==> config.mk <==
export PLATFORM = ihp-sg13g2
export DESIGN_NAME = alu_acc_ctrl_flat
export DESIGN_NICKNAME = d
export VERILOG_FILES = /design/src/rtl/alu_acc_ctrl_if.sv /design/src/rtl/alu_acc_ctrl.sv /design/src/flat_wrapper.sv
export SDC_FILE = /design/constraint.sdc
export NUM_CORES = 1
export LEC_CHECK = 0
export BUFFER_PORTS_ARGS = -buffer_cell sg13g2_buf_2
export CAP_MARGIN = 20
export CORE_MARGIN = 22
export CORE_UTILIZATION = 40
export DETAILED_ROUTE_END_ITERATION = 16
export PLACE_DENSITY_LB_ADDON = 0.12
export SKIP_CTS_REPAIR_TIMING = 1
export SYNTH_ARGS = -nofsm -noshare
export SYNTH_HDL_FRONTEND = slang
export SYNTH_SLANG_ARGS = --single-unit
export TNS_END_PERCENT = 20
==> constraint.sdc <==
create_clock -name clk -period 1 [get_ports clk]
set_input_delay 0.05 -clock clk [delete_from_list [all_inputs] [get_ports clk]]
set_output_delay 0.05 -clock clk [all_outputs]
set_load 0.05 [all_outputs]
==> src/rtl/alu_acc_ctrl_if.sv <==
// ============================================================================
//  Module : alu_acc_ctrl_if
//  Brief  : Command request handshake bundle for the accumulator controller.
//  Rev    : 1.0  initial release
// ============================================================================
`default_nettype none

interface alu_acc_ctrl_if #(
  parameter int OPND_W = 16
) ();
  logic              req_valid;
  logic              req_ready;
  logic [1:0]        req_cmd;
  logic [3:0]        req_op;
  logic [OPND_W-1:0] req_operand;

  modport master (
    output req_valid,
    output req_cmd,
    output req_op,
    output req_operand,
    input  req_ready
  );

  modport slave (
    input  req_valid,
    input  req_cmd,
    input  req_op,
    input  req_operand,
    output req_ready
  );
endinterface

`default_nettype wire

==> src/rtl/alu_acc_ctrl.sv <==
// ============================================================================
//  Module : alu_acc_ctrl
//  Brief  : Accumulator controller wrapped around an external 32-bit alu.
//           Optional macro CALC_UNDO_EN adds a one-deep undo (swap) register.
//  Rev    : 1.0  initial release
// ============================================================================
`default_nettype none

module alu_acc_ctrl #(
  parameter int DATA_W = 32,
  parameter int OPND_W = 16,
  parameter int CNT_W  = 8
) (
  input  wire logic              clk,
  input  wire logic              rst_n,
  alu_acc_ctrl_if.slave          req,
  output logic [DATA_W-1:0]      alu_a_o,
  output logic [DATA_W-1:0]      alu_b_o,
  output logic [3:0]             alu_op_o,
  input  wire logic [DATA_W-1:0] alu_out_i,
  input  wire logic              alu_zero_i,
  output logic [DATA_W-1:0]      acc_o,
  output logic                   zero_flag_o,
  output logic                   done_o,
  output logic                   busy_o,
  output logic [CNT_W-1:0]       op_count_o
);

  localparam logic [1:0]       c_cmd_exec  = 2'b00;
  localparam logic [1:0]       c_cmd_clear = 2'b01;
  localparam logic [1:0]       c_cmd_load  = 2'b10;
  localparam logic [CNT_W-1:0] c_cnt_max   = '1;

  typedef enum logic [1:0] {
    S_IDLE = 2'd0,
    S_EXEC = 2'd1,
    S_DONE = 2'd2
  } state_e;

  state_e              state_q, state_d;
  logic [DATA_W-1:0]   acc_q, acc_d;
  logic                zero_q, zero_d;
  logic [CNT_W-1:0]    cnt_q, cnt_d;
  logic [3:0]          op_q, op_d;
  logic [DATA_W-1:0]   opnd_q, opnd_d;
`ifdef CALC_UNDO_EN
  logic [DATA_W-1:0]   prev_q, prev_d;
`endif

  logic [DATA_W-1:0]   w_sext;
  logic                w_ready;

  assign w_sext  = {{(DATA_W-OPND_W){req.req_operand[OPND_W-1]}}, req.req_operand};
  assign w_ready = (state_q == S_IDLE);

  always_comb begin
    state_d = state_q;
    acc_d   = acc_q;
    zero_d  = zero_q;
    cnt_d   = cnt_q;
    op_d    = op_q;
    opnd_d  = opnd_q;
`ifdef CALC_UNDO_EN
    prev_d  = prev_q;
`endif
    case (state_q)
      S_IDLE: begin
        if (req.req_valid) begin
          op_d   = req.req_op;
          opnd_d = w_sext;
          case (req.req_cmd)
            c_cmd_exec: begin
              state_d = S_EXEC;
            end
            c_cmd_clear: begin
              acc_d   = '0;
              zero_d  = 1'b1;
`ifdef CALC_UNDO_EN
              prev_d  = acc_q;
`endif
              state_d = S_DONE;
            end
            c_cmd_load: begin
              acc_d   = w_sext;
              zero_d  = (w_sext == '0);
`ifdef CALC_UNDO_EN
              prev_d  = acc_q;
`endif
              state_d = S_DONE;
            end
            default: begin
              // UNDO: swap with the saved value; a plain no-op when undo is absent
`ifdef CALC_UNDO_EN
              acc_d   = prev_q;
              prev_d  = acc_q;
              zero_d  = (prev_q == '0);
`endif
              state_d = S_DONE;
            end
          endcase
        end
      end
      S_EXEC: begin
        acc_d   = alu_out_i;
        zero_d  = alu_zero_i;
        cnt_d   = (cnt_q == c_cnt_max) ? cnt_q : cnt_q + CNT_W'(1);
`ifdef CALC_UNDO_EN
        prev_d  = acc_q;
`endif
        state_d = S_DONE;
      end
      S_DONE: begin
        state_d = S_IDLE;
      end
      default: begin
        state_d = S_IDLE;
      end
    endcase
  end

  always_ff @(posedge clk or negedge rst_n) begin
    if (!rst_n) begin
      state_q <= S_IDLE;
      acc_q   <= '0;
      zero_q  <= 1'b1;
      cnt_q   <= '0;
      op_q    <= '0;
      opnd_q  <= '0;
`ifdef CALC_UNDO_EN
      prev_q  <= '0;
`endif
    end else begin
      state_q <= state_d;
      acc_q   <= acc_d;
      zero_q  <= zero_d;
      cnt_q   <= cnt_d;
      op_q    <= op_d;
      opnd_q  <= opnd_d;
`ifdef CALC_UNDO_EN
      prev_q  <= prev_d;
`endif
    end
  end

  // alu inputs come straight from registers so they stay stable through EXEC
  assign alu_a_o       = acc_q;
  assign alu_b_o       = opnd_q;
  assign alu_op_o      = op_q;
  assign acc_o         = acc_q;
  assign zero_flag_o   = zero_q;
  assign op_count_o    = cnt_q;
  assign done_o        = (state_q == S_DONE);
  assign req.req_ready = w_ready;
  assign busy_o        = ~w_ready;

endmodule

`default_nettype wire
==> src/flat_wrapper.sv <==
// flat-port wrapper written by rule: the top's interface ports become plain ports
module alu_acc_ctrl_flat 
#(
  parameter int DATA_W = 32,
  parameter int OPND_W = 16,
  parameter int CNT_W  = 8
)
  (clk, rst_n, alu_a_o, alu_b_o, alu_op_o, alu_out_i, alu_zero_i, acc_o, zero_flag_o, done_o, busy_o, op_count_o, req_req_valid, req_req_cmd, req_req_op, req_req_operand, req_req_ready);
  alu_acc_ctrl_if #(.OPND_W(OPND_W)) req_i ();
  input  wire logic clk;
  input  wire logic rst_n;
  output logic [DATA_W-1:0] alu_a_o;
  output logic [DATA_W-1:0] alu_b_o;
  output logic [3:0] alu_op_o;
  input  wire logic [DATA_W-1:0] alu_out_i;
  input  wire logic alu_zero_i;
  output logic [DATA_W-1:0] acc_o;
  output logic zero_flag_o;
  output logic done_o;
  output logic busy_o;
  output logic [CNT_W-1:0] op_count_o;
  input wire logic [$bits(req_i.req_valid)-1:0] req_req_valid;
  input wire logic [$bits(req_i.req_cmd)-1:0] req_req_cmd;
  input wire logic [$bits(req_i.req_op)-1:0] req_req_op;
  input wire logic [$bits(req_i.req_operand)-1:0] req_req_operand;
  output wire logic [$bits(req_i.req_ready)-1:0] req_req_ready;
  assign req_i.req_valid = req_req_valid;
  assign req_i.req_cmd = req_req_cmd;
  assign req_i.req_op = req_req_op;
  assign req_i.req_operand = req_req_operand;
  assign req_req_ready = req_i.req_ready;
  alu_acc_ctrl #(.DATA_W(DATA_W), .OPND_W(OPND_W), .CNT_W(CNT_W)) u_core (.clk(clk), .rst_n(rst_n), .req(req_i), .alu_a_o(alu_a_o), .alu_b_o(alu_b_o), .alu_op_o(alu_op_o), .alu_out_i(alu_out_i), .alu_zero_i(alu_zero_i), .acc_o(acc_o), .zero_flag_o(zero_flag_o), .done_o(done_o), .busy_o(busy_o), .op_count_o(op_count_o));
endmodule
## Word-level counts from Yosys, hierarchy flattened

Index checks and enable logic that the tools add are counted.

- Equality and inequality tests: 7
- Bitwise gates (word level): 2
- Multiplexer cells: 9
- Add/subtract/negate cells: 1
- Reduce and logical (&&, ||, !) cells: 7

Operators with widths:

| cell | number |
|---|---|
| 32-bit one-hot mux with 2 select lines | 2 |
| 32-bit logical NOT | 1 |
| 32-bit two-way mux | 1 |
| 8-bit by 1-bit adder with 8-bit output, second input constant | 1 |
| 8-bit equality test, second input constant | 1 |
| 2-bit by 1-bit equality test with 1-bit output, second input constant | 2 |
| 2-bit equality test, second input constant | 2 |
| 2-bit logical NOT | 2 |
| 2-bit two-way mux | 2 |
| 1-bit one-hot mux with 2 select lines | 2 |
| 2-bit one-hot mux with 2 select lines | 1 |
| 2-bit AND reduction | 2 |
| 3-bit inequality test, second input constant | 1 |
| 3-bit AND reduction | 1 |
| 2-bit inequality test, second input constant | 1 |
| 1-bit NOT | 2 |
| 2-bit nonzero test | 1 |
| 1-bit two-way mux | 1 |

- Register bits: 63
- Output and inout bits: 112
- Input port bits: 58
- Logic and storage cells: 32

## Longest topological paths before layout

Gate-level depths: netlist of run 1.

- Depth after elaboration: 4
- Gate-level depth with buffers: 6
- Gate-level depth less buffers: 5

## Least setup slack after synthesis of run 1

No wires, ideal clock.

- Path kind: flip-flop to flip-flop
- From: register u_core.state_q[0]
- To: register u_core.opnd_q[0], in the netlist u_core.alu_b_o[0]
- Setup time: 123 ps
- Arrival: 1144 ps
- Cell stages (with the launch flop): 6
- Data required time: 877 ps
- Clock period less this slack: 1267 ps
- Path slack: -267 ps
- Path buffers: 1
- Path through: dfrbpq_1 -> or2_1 -> inv_1 -> nand2_2 -> buf_2 -> mux2_1

- Word-level cells in the longest chain between the ends: 2

Ends and longest elaborated chain:

| element | line | text |
|---|---|---|
| start: declaration | alu_acc_ctrl.sv:40 | `state_e state_q, state_d;` |
| start signal: assignment | alu_acc_ctrl.sv:133 | `state_q <= state_d;` |
| 2-bit logical NOT | -- |  |
| named net req_req_ready | flat_wrapper.sv:26 | `output wire logic [$bits(req_i.req_ready)-1:0] req_req_ready;` |
| 2-bit AND reduction (no line) | -- |  |
| end signal: assignment | alu_acc_ctrl.sv:138 | `opnd_q <= opnd_d;` |
| end: declaration | alu_acc_ctrl.sv:45 | `logic [DATA_W-1:0] opnd_q, opnd_d;` |

The timed path passes the listed nets, and every way through them passes these cells.
A chain may end at the register's enable or synchronous reset.

## Final worst setup path of run 1

- From: register u_core.state_q[1]
- To: output done_o

- Word-level cells in the longest chain between the ends: 1

Ends and longest elaborated chain:

| element | line | text |
|---|---|---|
| 2-bit equality test | alu_acc_ctrl.sv:152 | `assign done_o = (state_q == S_DONE);` |
| end: declaration | flat_wrapper.sv:19 | `output logic done_o;` |

No other way between the ends.

==> impl_metrics.toml, run 1 <==
[outcome]
outcome = "finished, violations left"
violations_in_the_final_reports = "fanout limit"

[global_routing]
grt_start_max_net_pins = 17
grt_antenna_before_repair = 0
grt_pass1_vias = 2864
global_route.overflow_total = 0
tot_gr_track_use = 0.0748
grt_pass1_wl_um = 20900

[timing]
totalNegativeSetupSlack_ns = 0
final_cycle_share = 0.971
fmax_mhz = 1030
rsz0062_at_grt = "true"
timing_worst_slew_pin_value_ns = 0.233
period_needed_ns = 0.971
timing.final.setup_violations = 0
max_fanout_violation_count = 1
skew_ns = 0.00558
slew_limit_headroom = 0.907
finalHoldViolCount = 0
timing.final.max_slew_violations = 0

[clock_network]
cts_made_buffers = 17
htreeDepth = 4
clock_latency_ns = 0.34
tritoncts_clock_tree = "built"
cts.clk_slew.worst_paths_ns = 0.03
cts_root_buf = "buf_4"
clock_sinks = 63
clockBufferDepth = 2

[detailed_routing]
drt_pre_antenna_iters = 4
routed_wl_um = 15700
drcViolationCount = 0
vias_per_cell = 5.37
antenna_left = 0
post_drt_wl_per_cell_um = 28.5
vias = 2947
drt-initial-drc-count = 147

[die]
num_io_pins = 170
floorplan_die_height_um = 161
floorplan.initialDensity = 0.415
core_area_um2 = 13300
die-width_um = 161
rows = 30
floorplan.die_area_um2 = 26000
count_of_inserted_tapcells = 0

[pwr]
total_power_w = 0.00881
static-leakage-power_nw = 376
power.share.switching = 0.305
worst_ir_drop_vdd_mv = 19.9
p_switching_w = 0.00269
internal-power_w = 0.00612
powerDensity_nw_per_um2 = 1050
clock_power_share = 0.242
power.share.combinational = 0.289
power_frac_seq = 0.468

[worst_setup_path]
worstPathArrival_ns = 0.92
cp_slowest_cell = "dfrbpq_2"
timing.critical_path.required_ns = 0.95
critical-path-max-stage-delay_ns = 0.21
setup.worst_path.start_class = "flop"
cp-end-kind = "output pin"
crit_type = "flop to output pin"
critical_path.cell_chain = "buf_1 -> nor2b_1 -> buf_4"
worst-path-max-fanout = 7

[cells_and_area]
area.growth.synth_to_final_pct = 53.0
antenna_cells = 0
fill_cells = 676
final_design_area_no_fill_um2 = 8430
final_util = 0.634
finish.net_count = 594
final-seq-area_um2 = 3090
multiInputGateArea_um2 = 1790
fraction_of_layout_cells_with_a_size_suffix_above_1 = 0.406

[synthesis]
post-synth-top-count-cell = "o21ai_1"
post-synth-top-area-fraction = 0.560
ys_seq_elements = 63
postSynthNetCount = 360
ys.flop_type = "dfrbpq_1"
warning_count_from_the_yosys_run = 1
synth_top_cells_by_area = "dfrbpq_1 (56%), o21ai_1 (11%), buf_1 (7.4%), mux2_1 (6.9%), a21oi_1 (3.5%)"
syn_area_per_cell_um2 = 18.2
most_numerous_cell_types_in_the_synthesized_netlist = "o21ai_1 (67), dfrbpq_1 (63), buf_1 (56)"
synth_area_um2 = 5510
synth_largest_area_cell = "dfrbpq_1"
synth_cells = 302
synth_cell_type_count = 29
ys_seq_area_frac = 0.560

[placement]
finalWeightedCongestion = 0.624
placed_cell_area_um2 = 6870
post-dp-hpwl_um = 11900
placement.io_buffers = 169

[run]
max_cap_violations = 0

[hold_path]
timing.hold.worst.class = "primary input to flop"
==> flip-flops by register name, summed over array words and instances (netlist names) <==
| signal | count |
|---|---|
| u_core.zero_flag_o | 1 |
| u_core.state_q | 2 |
| u_core.alu_b_o | 16 |
| u_core.op_count_o | 8 |
| u_core.acc_o | 32 |
| u_core.alu_op_o | 4 |
==> placed cells by master (no fill, tap or decap), types with 2 or more instances in the layout <==
cell	instances
buf_1	45
nand3_1	3
buf_2	182
nand2b_1	2
nor3_1	4
dfrbpq_2	3
nor4_1	4
a21oi_1	21
nand2b_2	2
nand2_1	5
dfrbpq_1	60
inv_1	6
o21ai_1	67
dlygate4sd3_1	58
mux2_1	21
buf_8	19
nor2_1	5
buf_4	9
xor2_1	3
nor3_2	2
a22oi_1	16
==> metal layers <==
layer	wire length, um	GRT usage	vias to the layer above	part of all wire
Metal5	0	0	-	0
Metal3	7150	0.126	32	0.46
Metal2	8300	0.178	1364	0.53
Metal4	205	0	0	0.013
Metal1	-	-	1551	-
==> critical path, delay by kind of cell, from the launching register on <==
kind	cells	cell delay [ns]
buffers and inverters	2	0.25
flip-flops	1	0.21
AND/OR/NAND/NOR	1	0.12
==> power groups by stage <==
stage | Sequential, W | Combinational, W | Clock [W]
3_5_place_dp | 0.00415 | 0.00240 | 0
4_1_cts | 0.00412 | 0.00240 | 0.00216
2_1_floorplan | 0.00478 | 0.00103 | 0
5_1_grt | 0.00416 | 0.00267 | 0.00228
3_3_place_gp | 0.00415 | 0.00239 | 0
6_report | 0.00413 | 0.00255 | 0.00213
==> kinds of logic after synthesis <==
family | count (synthesis) | share of synthesized area
AO/OA/AOI/OAI | 105 | 0.179
buffers and inverters | 73 | 0.116
flip-flops | 63 | 0.560
AND/OR/NAND/NOR | 36 | 0.0652
multiplexers | 21 | 0.0692
XOR/XNOR | 4 | 0.0105
==> path summary, 6_finish.rpt <==
check | from | endpoint | slack [ns] | cells past startpoint
worst min register to register | u_core.op_count_o[0] | u_core.op_count_o[0] | 0.30 | 1
worst max register to register | u_core.state_q[1] | u_core.alu_b_o[8] | 0.05 | 5
min in group asynchronous | rst_n | u_core.alu_b_o[4] | 0.31 | 2
worst min-delay path | req_req_cmd[1] | u_core.zero_flag_o | 0.04 | 5
worst max-delay path | u_core.state_q[1] | done_o | 0.03 | 3
max in group asynchronous | rst_n | u_core.acc_o[16] | 0.31 | 4
==> stage by stage <==
stage	instances	hold WS, ns	worst slack (ns)
finish	549	0.0412	0.0293
global route	549	0.0465	-0.0259
CTS	486	-0.130	-0.0373
detailed placement	454	0.210	0.0133
global placement	454	0.215	0.0427
floorplan	302	0.108	-0.0206
==> final cells by class <==
type / count / area share
timing repair buffer: 282 / 0.357
inverter: 6 / 0.00452
multi-input combinational: 166 / 0.212
clock inverter: 1 / 0.000646
sequential: 63 / 0.367
clock buffer: 31 / 0.0586
No activity file was read; power rests on OpenSTA's default activity.
==> run 2: changes to the inputs <==
--- a/config.mk
+++ b/config.mk
@@ -8,7 +8,7 @@
 export BUFFER_PORTS_ARGS = -buffer_cell sg13g2_buf_2
 export CAP_MARGIN = 20
 export CORE_MARGIN = 22
-export CORE_UTILIZATION = 40
+export CORE_UTILIZATION = 43
 export DETAILED_ROUTE_END_ITERATION = 16
 export PLACE_DENSITY_LB_ADDON = 0.12
 export SKIP_CTS_REPAIR_TIMING = 1
==> impl_metrics.toml, run 2 (same netlist as run 1, synthesis figures left out) <==
[hold_path]
timing.hold.worst.class = "primary input to flop"
hold_path_startpoint = "req_req_operand[12]"

[die]
floorplan_die_height_um = 157
core_area_um2 = 12400
rows = 29
count_of_inserted_tapcells = 0
floorplan.die_area_um2 = 24700
die-width_um = 157
floorplan.initialDensity = 0.445
num_io_pins = 170

[timing]
timing.final.max_slew_violations = 0
slew_limit_headroom = 0.909
finalHoldViolCount = 2
hold-worst-slack_ns = -0.0676
rsz0062_at_grt = "true"
final_cycle_share = 0.987
period_needed_ns = 0.987
fmax_mhz = 1010
max_fanout_violation_count = 1
timing_worst_slew_pin_value_ns = 0.227
timing.final.setup_violations = 0
skew_ns = 0.00799

[clock_network]
clockBufferDepth = 2
tritoncts_clock_tree = "built"
cts_root_buf = "buf_4"
cts_made_buffers = 17
htreeDepth = 4
cts.clk_slew.worst_paths_ns = 0.03
clock_sinks = 63
clock_latency_ns = 0.34

[cells_and_area]
largest_reg_flops = 32
post_route_non_filler_standard_cell_count = 554
antenna_cells = 0
most_common_library_cell_in_the_layout_ignoring_fill_and_taps = "buf_2"
top_library_cells_by_usage_in_the_layout_fill_and_taps_aside = "buf_2 (184), o21ai_1 (67), dfrbpq_1 (59)"
finish.net_count = 599
fraction_of_layout_cells_with_a_size_suffix_above_1 = 0.404
area.growth.synth_to_final_pct = 53.6

[worst_setup_path]
worst-path-max-fanout = 6
cp-end-kind = "flop"
setup.worst_path.start_class = "flop"
critical_path.startpoint = "u_core.state_q[0]"
worstPathArrival_ns = 1.19
register_to_register_setup_slack_ns = 0.01
worst_reg2reg_startpoint = "u_core.state_q[0]"
timing.critical_path.required_ns = 1.21
crit_type = "flop to flop"

[detailed_routing]
metal2_length_um = 8420
antenna_left = 0
post_drt_wl_per_cell_um = 28.2
metal4_wirelength_um = 280
drt_pre_antenna_iters = 4
dr_wl_metal3_um = 6930
vias = 2965
maxUsedRoutingLayer = "Metal4"
drcViolationCount = 0
drt-initial-drc-count = 139
routed_wl_um = 15600
vias_per_cell = 5.35

[outcome]
violations_in_the_final_reports = "hold timing, fanout limit"
outcome = "finished, violations left"

[pwr]
powerDensity_nw_per_um2 = 1040
clock_power_share = 0.240
p_switching_w = 0.00267
worst_ir_drop_vdd_mv = 9.88
internal-power_w = 0.00612
power.share.switching = 0.303
power_frac_seq = 0.470
power.share.combinational = 0.290
static-leakage-power_nw = 319

[placement]
post-dp-hpwl_um = 12000
finalWeightedCongestion = 0.600
post-place-cells = 454
placement.io_buffers = 169

[global_routing]
grt_antenna_before_repair = 0
global_route.overflow_total = 0
grt_pass1_vias = 2876
tot_gr_track_use = 0.0790
grt_start_max_net_pins = 17
grt_pass1_wl_um = 20900

[run]
max_cap_violations = 0
[run 2: changes by cell type in the layout (fill, tap and decap cells not counted), moves of 2 or more]
cell / previous run / this run
buf_8: 19 / 21
buf_2: 182 / 184
buf_1: 45 / 52
buf_4: 9 / 4
[run 2: worst max-delay path: stages, from the launching register on]
cell and delay [ns]:
dfrbpq_2 0.19, nor2b_2 0.12, buf_1 0.09, nor2_2 0.13, buf_1 0.11, buf_1 0.08, a22oi_1 0.06, o21ai_1 0.08
[run 2: power by group through the flow]
stage          Combinational (W)  Clock, W  Sequential (W)
2_1_floorplan            0.00103         0         0.00478
3_3_place_gp             0.00238         0         0.00415
3_5_place_dp             0.00240         0         0.00415
4_1_cts                  0.00239   0.00215         0.00413
5_1_grt                  0.00268   0.00226         0.00417
6_report                 0.00255   0.00211         0.00413
[run 2: worst paths after layout]
path | endpoint | cells after the start
max | u_core.acc_o[13] | 7
min | u_core.alu_b_o[12] | 2
min in group asynchronous | u_core.alu_op_o[3] | 3
min reg2reg | u_core.op_count_o[0] | 1
max reg2reg | u_core.acc_o[13] | 7
max in group asynchronous | u_core.acc_o[27] | 4
[run 2: metal layers]
| layer | track usage | up-vias |
|---|---|---|
| Metal1 | - | 1566 |
| Metal2 | 0.192 | 1345 |
| Metal3 | 0.131 | 54 |
| Metal4 | 0 | 0 |
| Metal5 | 0 | - |
[run 2: final cells by class]
cell class                      instances  area, um^2
Clock inverter                          1        5.44
Multi-Input combinational cell        166        1790
Inverter                                6        38.1
Fill cell                             600        3910
Sequential cell                        63        3090
Clock buffer                           31         494
Timing Repair Buffer                  287        3040
[run 2: stage by stage]
step	util	total power, W	TNS (ns)	area (um^2)	setup slack [ns]
2_1_floorplan	-	0.00581	-0.169	5520	-0.0206
3_3_place_gp	0.556	0.00653	0	6880	0.0368
3_5_place_dp	0.556	0.00655	-0.136	6880	-0.0326
4_1_cts	0.597	0.00867	-0.391	7380	-0.0461
5_1_grt	0.684	0.00910	-0.109	8460	-0.0376
6_report	0.684	0.00879	0	8460	0.0134
==> run 3: changes to the inputs <==
--- a/config.mk
+++ b/config.mk
@@ -5,11 +5,11 @@
 export SDC_FILE = /design/constraint.sdc
 export NUM_CORES = 1
 export LEC_CHECK = 0
-export BUFFER_PORTS_ARGS = -buffer_cell sg13g2_buf_2
 export CAP_MARGIN = 20
 export CORE_MARGIN = 22
-export CORE_UTILIZATION = 43
+export CORE_UTILIZATION = 55
 export DETAILED_ROUTE_END_ITERATION = 16
+export DONT_BUFFER_PORTS = 1
 export PLACE_DENSITY_LB_ADDON = 0.12
 export SKIP_CTS_REPAIR_TIMING = 1
 export SYNTH_ARGS = -nofsm -noshare
==> impl_metrics.toml, run 3 (same netlist as run 1, synthesis figures left out) <==
[worst_setup_path]
worst-path-max-fanout = 8
cp-end-kind = "flop"
r2r_depth = 6
register_to_register_setup_slack_ns = -0.02
worstPathArrival_ns = 1.22
crit-reg2reg-capture = "u_core.acc_o[22]"
crit_type = "flop to flop"
worst_reg2reg_startpoint = "u_core.state_q[0]"
timing.critical_path.required_ns = 1.19
setup.worst_path.start_class = "flop"

[detailed_routing]
vias_per_cell = 6.08
post_drt_wl_per_cell_um = 32.3
routed_wl_um = 13600
drt_pre_antenna_iters = 4
vias = 2572
drt-initial-drc-count = 135
antenna_left = 0
drcViolationCount = 0

[clock_network]
htreeDepth = 4
tritoncts_clock_tree = "built"
clock_sinks = 63
cts.clk_slew.worst_paths_ns = 0.03
cts_made_buffers = 17
cts_root_buf = "buf_4"
clock_latency_ns = 0.33
clockBufferDepth = 2

[die]
floorplan.initialDensity = 0.561
core_area_um2 = 9810
floorplan.die_area_um2 = 20800
die-width_um = 144
rows = 26
count_of_inserted_tapcells = 0
floorplan_die_height_um = 144
num_io_pins = 170

[outcome]
outcome = "finished, violations left"
violations_in_the_final_reports = "hold timing, fanout limit, setup timing"

[timing]
timing.final.setup_violations = 1
timing_worst_slew_pin_value_ns = 0.316
finalHoldViolCount = 66
timing.final.max_slew_violations = 0
max_fanout_violation_count = 1
hold-worst-slack_ns = -0.220
fmax_mhz = 976
period_needed_ns = 1.02
totalNegativeSetupSlack_ns = -0.0248
pnr_worst_setup_slack_ns = -0.0248
skew_ns = 0.00429
slew_limit_headroom = 0.874
rsz0062_at_grt = "true"
final_cycle_share = 1.02

[pwr]
static-leakage-power_nw = 225
total_power_w = 0.00842
powerDensity_nw_per_um2 = 1150
worst_ir_drop_vdd_mv = 16.4

[cells_and_area]
top_library_cells_by_usage_in_the_layout_fill_and_taps_aside = "o21ai_1 (67), buf_1 (61), dfrbpq_1 (60)"
final_design_area_no_fill_um2 = 7300
largest_reg_flops = 32
most_common_library_cell_in_the_layout_ignoring_fill_and_taps = "o21ai_1"
area.growth.synth_to_final_pct = 32.6
fraction_of_layout_cells_with_a_size_suffix_above_1 = 0.203
finish.net_count = 469
antenna_cells = 0

[global_routing]
global_route.overflow_total = 0
grt_start_max_net_pins = 64
grt_pass1_wl_um = 17300
grt_antenna_before_repair = 0
tot_gr_track_use = 0.0780
grt_pass1_vias = 2435

[hold_path]
min_to = "u_core.state_q[0]"
hold_path_startpoint = "req_req_cmd[0]"
timing.hold.worst.class = "primary input to flop"
worst_hold_path.num_cells = 1

[placement]
preCtsSetupSlack_ns = 0.0208
finalWeightedCongestion = 0.570
post-dp-hpwl_um = 9460
placed_cell_area_um2 = 5790
placement.io_buffers = 0

[run]
max_cap_violations = 0
[run 3: cell types whose count changed in the layout (fill, tap and decap cells not counted)]
cell,previous run,this run
buf_1,52,61
buf_16,0,2
buf_2,184,44
buf_4,4,5
buf_8,21,20
dfrbpq_1,59,60
dfrbpq_2,4,3
dlygate4sd3_1,57,55
or2_1,1,0
or2_2,1,2
[run 3: per-stage QoR]
stage / utilization / cells / hold WS [ns]
after floorplan: - / 302 / 0.108
after global placement: 0.590 / 334 / 0.113
after detailed placement: 0.590 / 334 / 0.119
after CTS: 0.640 / 365 / -0.229
after global routing: 0.744 / 423 / -0.247
final: 0.744 / 423 / -0.220
[run 3: final cells by class]
class,count,area [um^2]
clock inverter,1,5.44
sequential,63,3090
fill,409,2510
clock buffer,30,486
timing repair buffer,157,1890
inverter,6,38.1
multi-input combinational,166,1790
[run 3: worst max-delay path: stages (launching register included)]
cell and delay [ns]:
dfrbpq_1 0.19, nor2b_2 0.10, buf_1 0.08, nor3_2 0.15, buf_4 0.17, a21oi_1 0.06, o21ai_1 0.13
[run 3: routing by layer]
| metal | share of wire | GRT usage | wire (um) | vias to the layer above |
|---|---|---|---|---|
| Metal4 | 0.0084 | 0.000442 | 114 | 0 |
| Metal1 | - | - | - | 1299 |
| Metal5 | 0 | 0 | 0 | - |
| Metal3 | 0.43 | 0.126 | 5930 | 32 |
| Metal2 | 0.56 | 0.194 | 7600 | 1241 |
[run 3: power breakdown]
| group | total (W) | internal, W | switching, W |
|---|---|---|---|
| combinational | 0.00222 | 0.000583 | 0.00164 |
| sequential | 0.00410 | 0.00394 | 0.000156 |
| clock | 0.00210 | 0.00135 | 0.000745 |
| total | 0.00842 | 0.00588 | 0.00254 |
[run 3: worst max-delay path by stage]
| stage | from | end | cells past startpoint |
|---|---|---|---|
| floorplan | u_core.state_q[0] | u_core.alu_b_o[2] | 5 |
| global placement | u_core.state_q[0] | u_core.acc_o[21] | 5 |
| detailed placement | u_core.state_q[0] | u_core.acc_o[19] | 5 |
| CTS | u_core.state_q[1] | done_o | 4 |
| global route | u_core.state_q[0] | u_core.acc_o[22] | 6 |
| finish | u_core.state_q[0] | u_core.acc_o[22] | 6 |
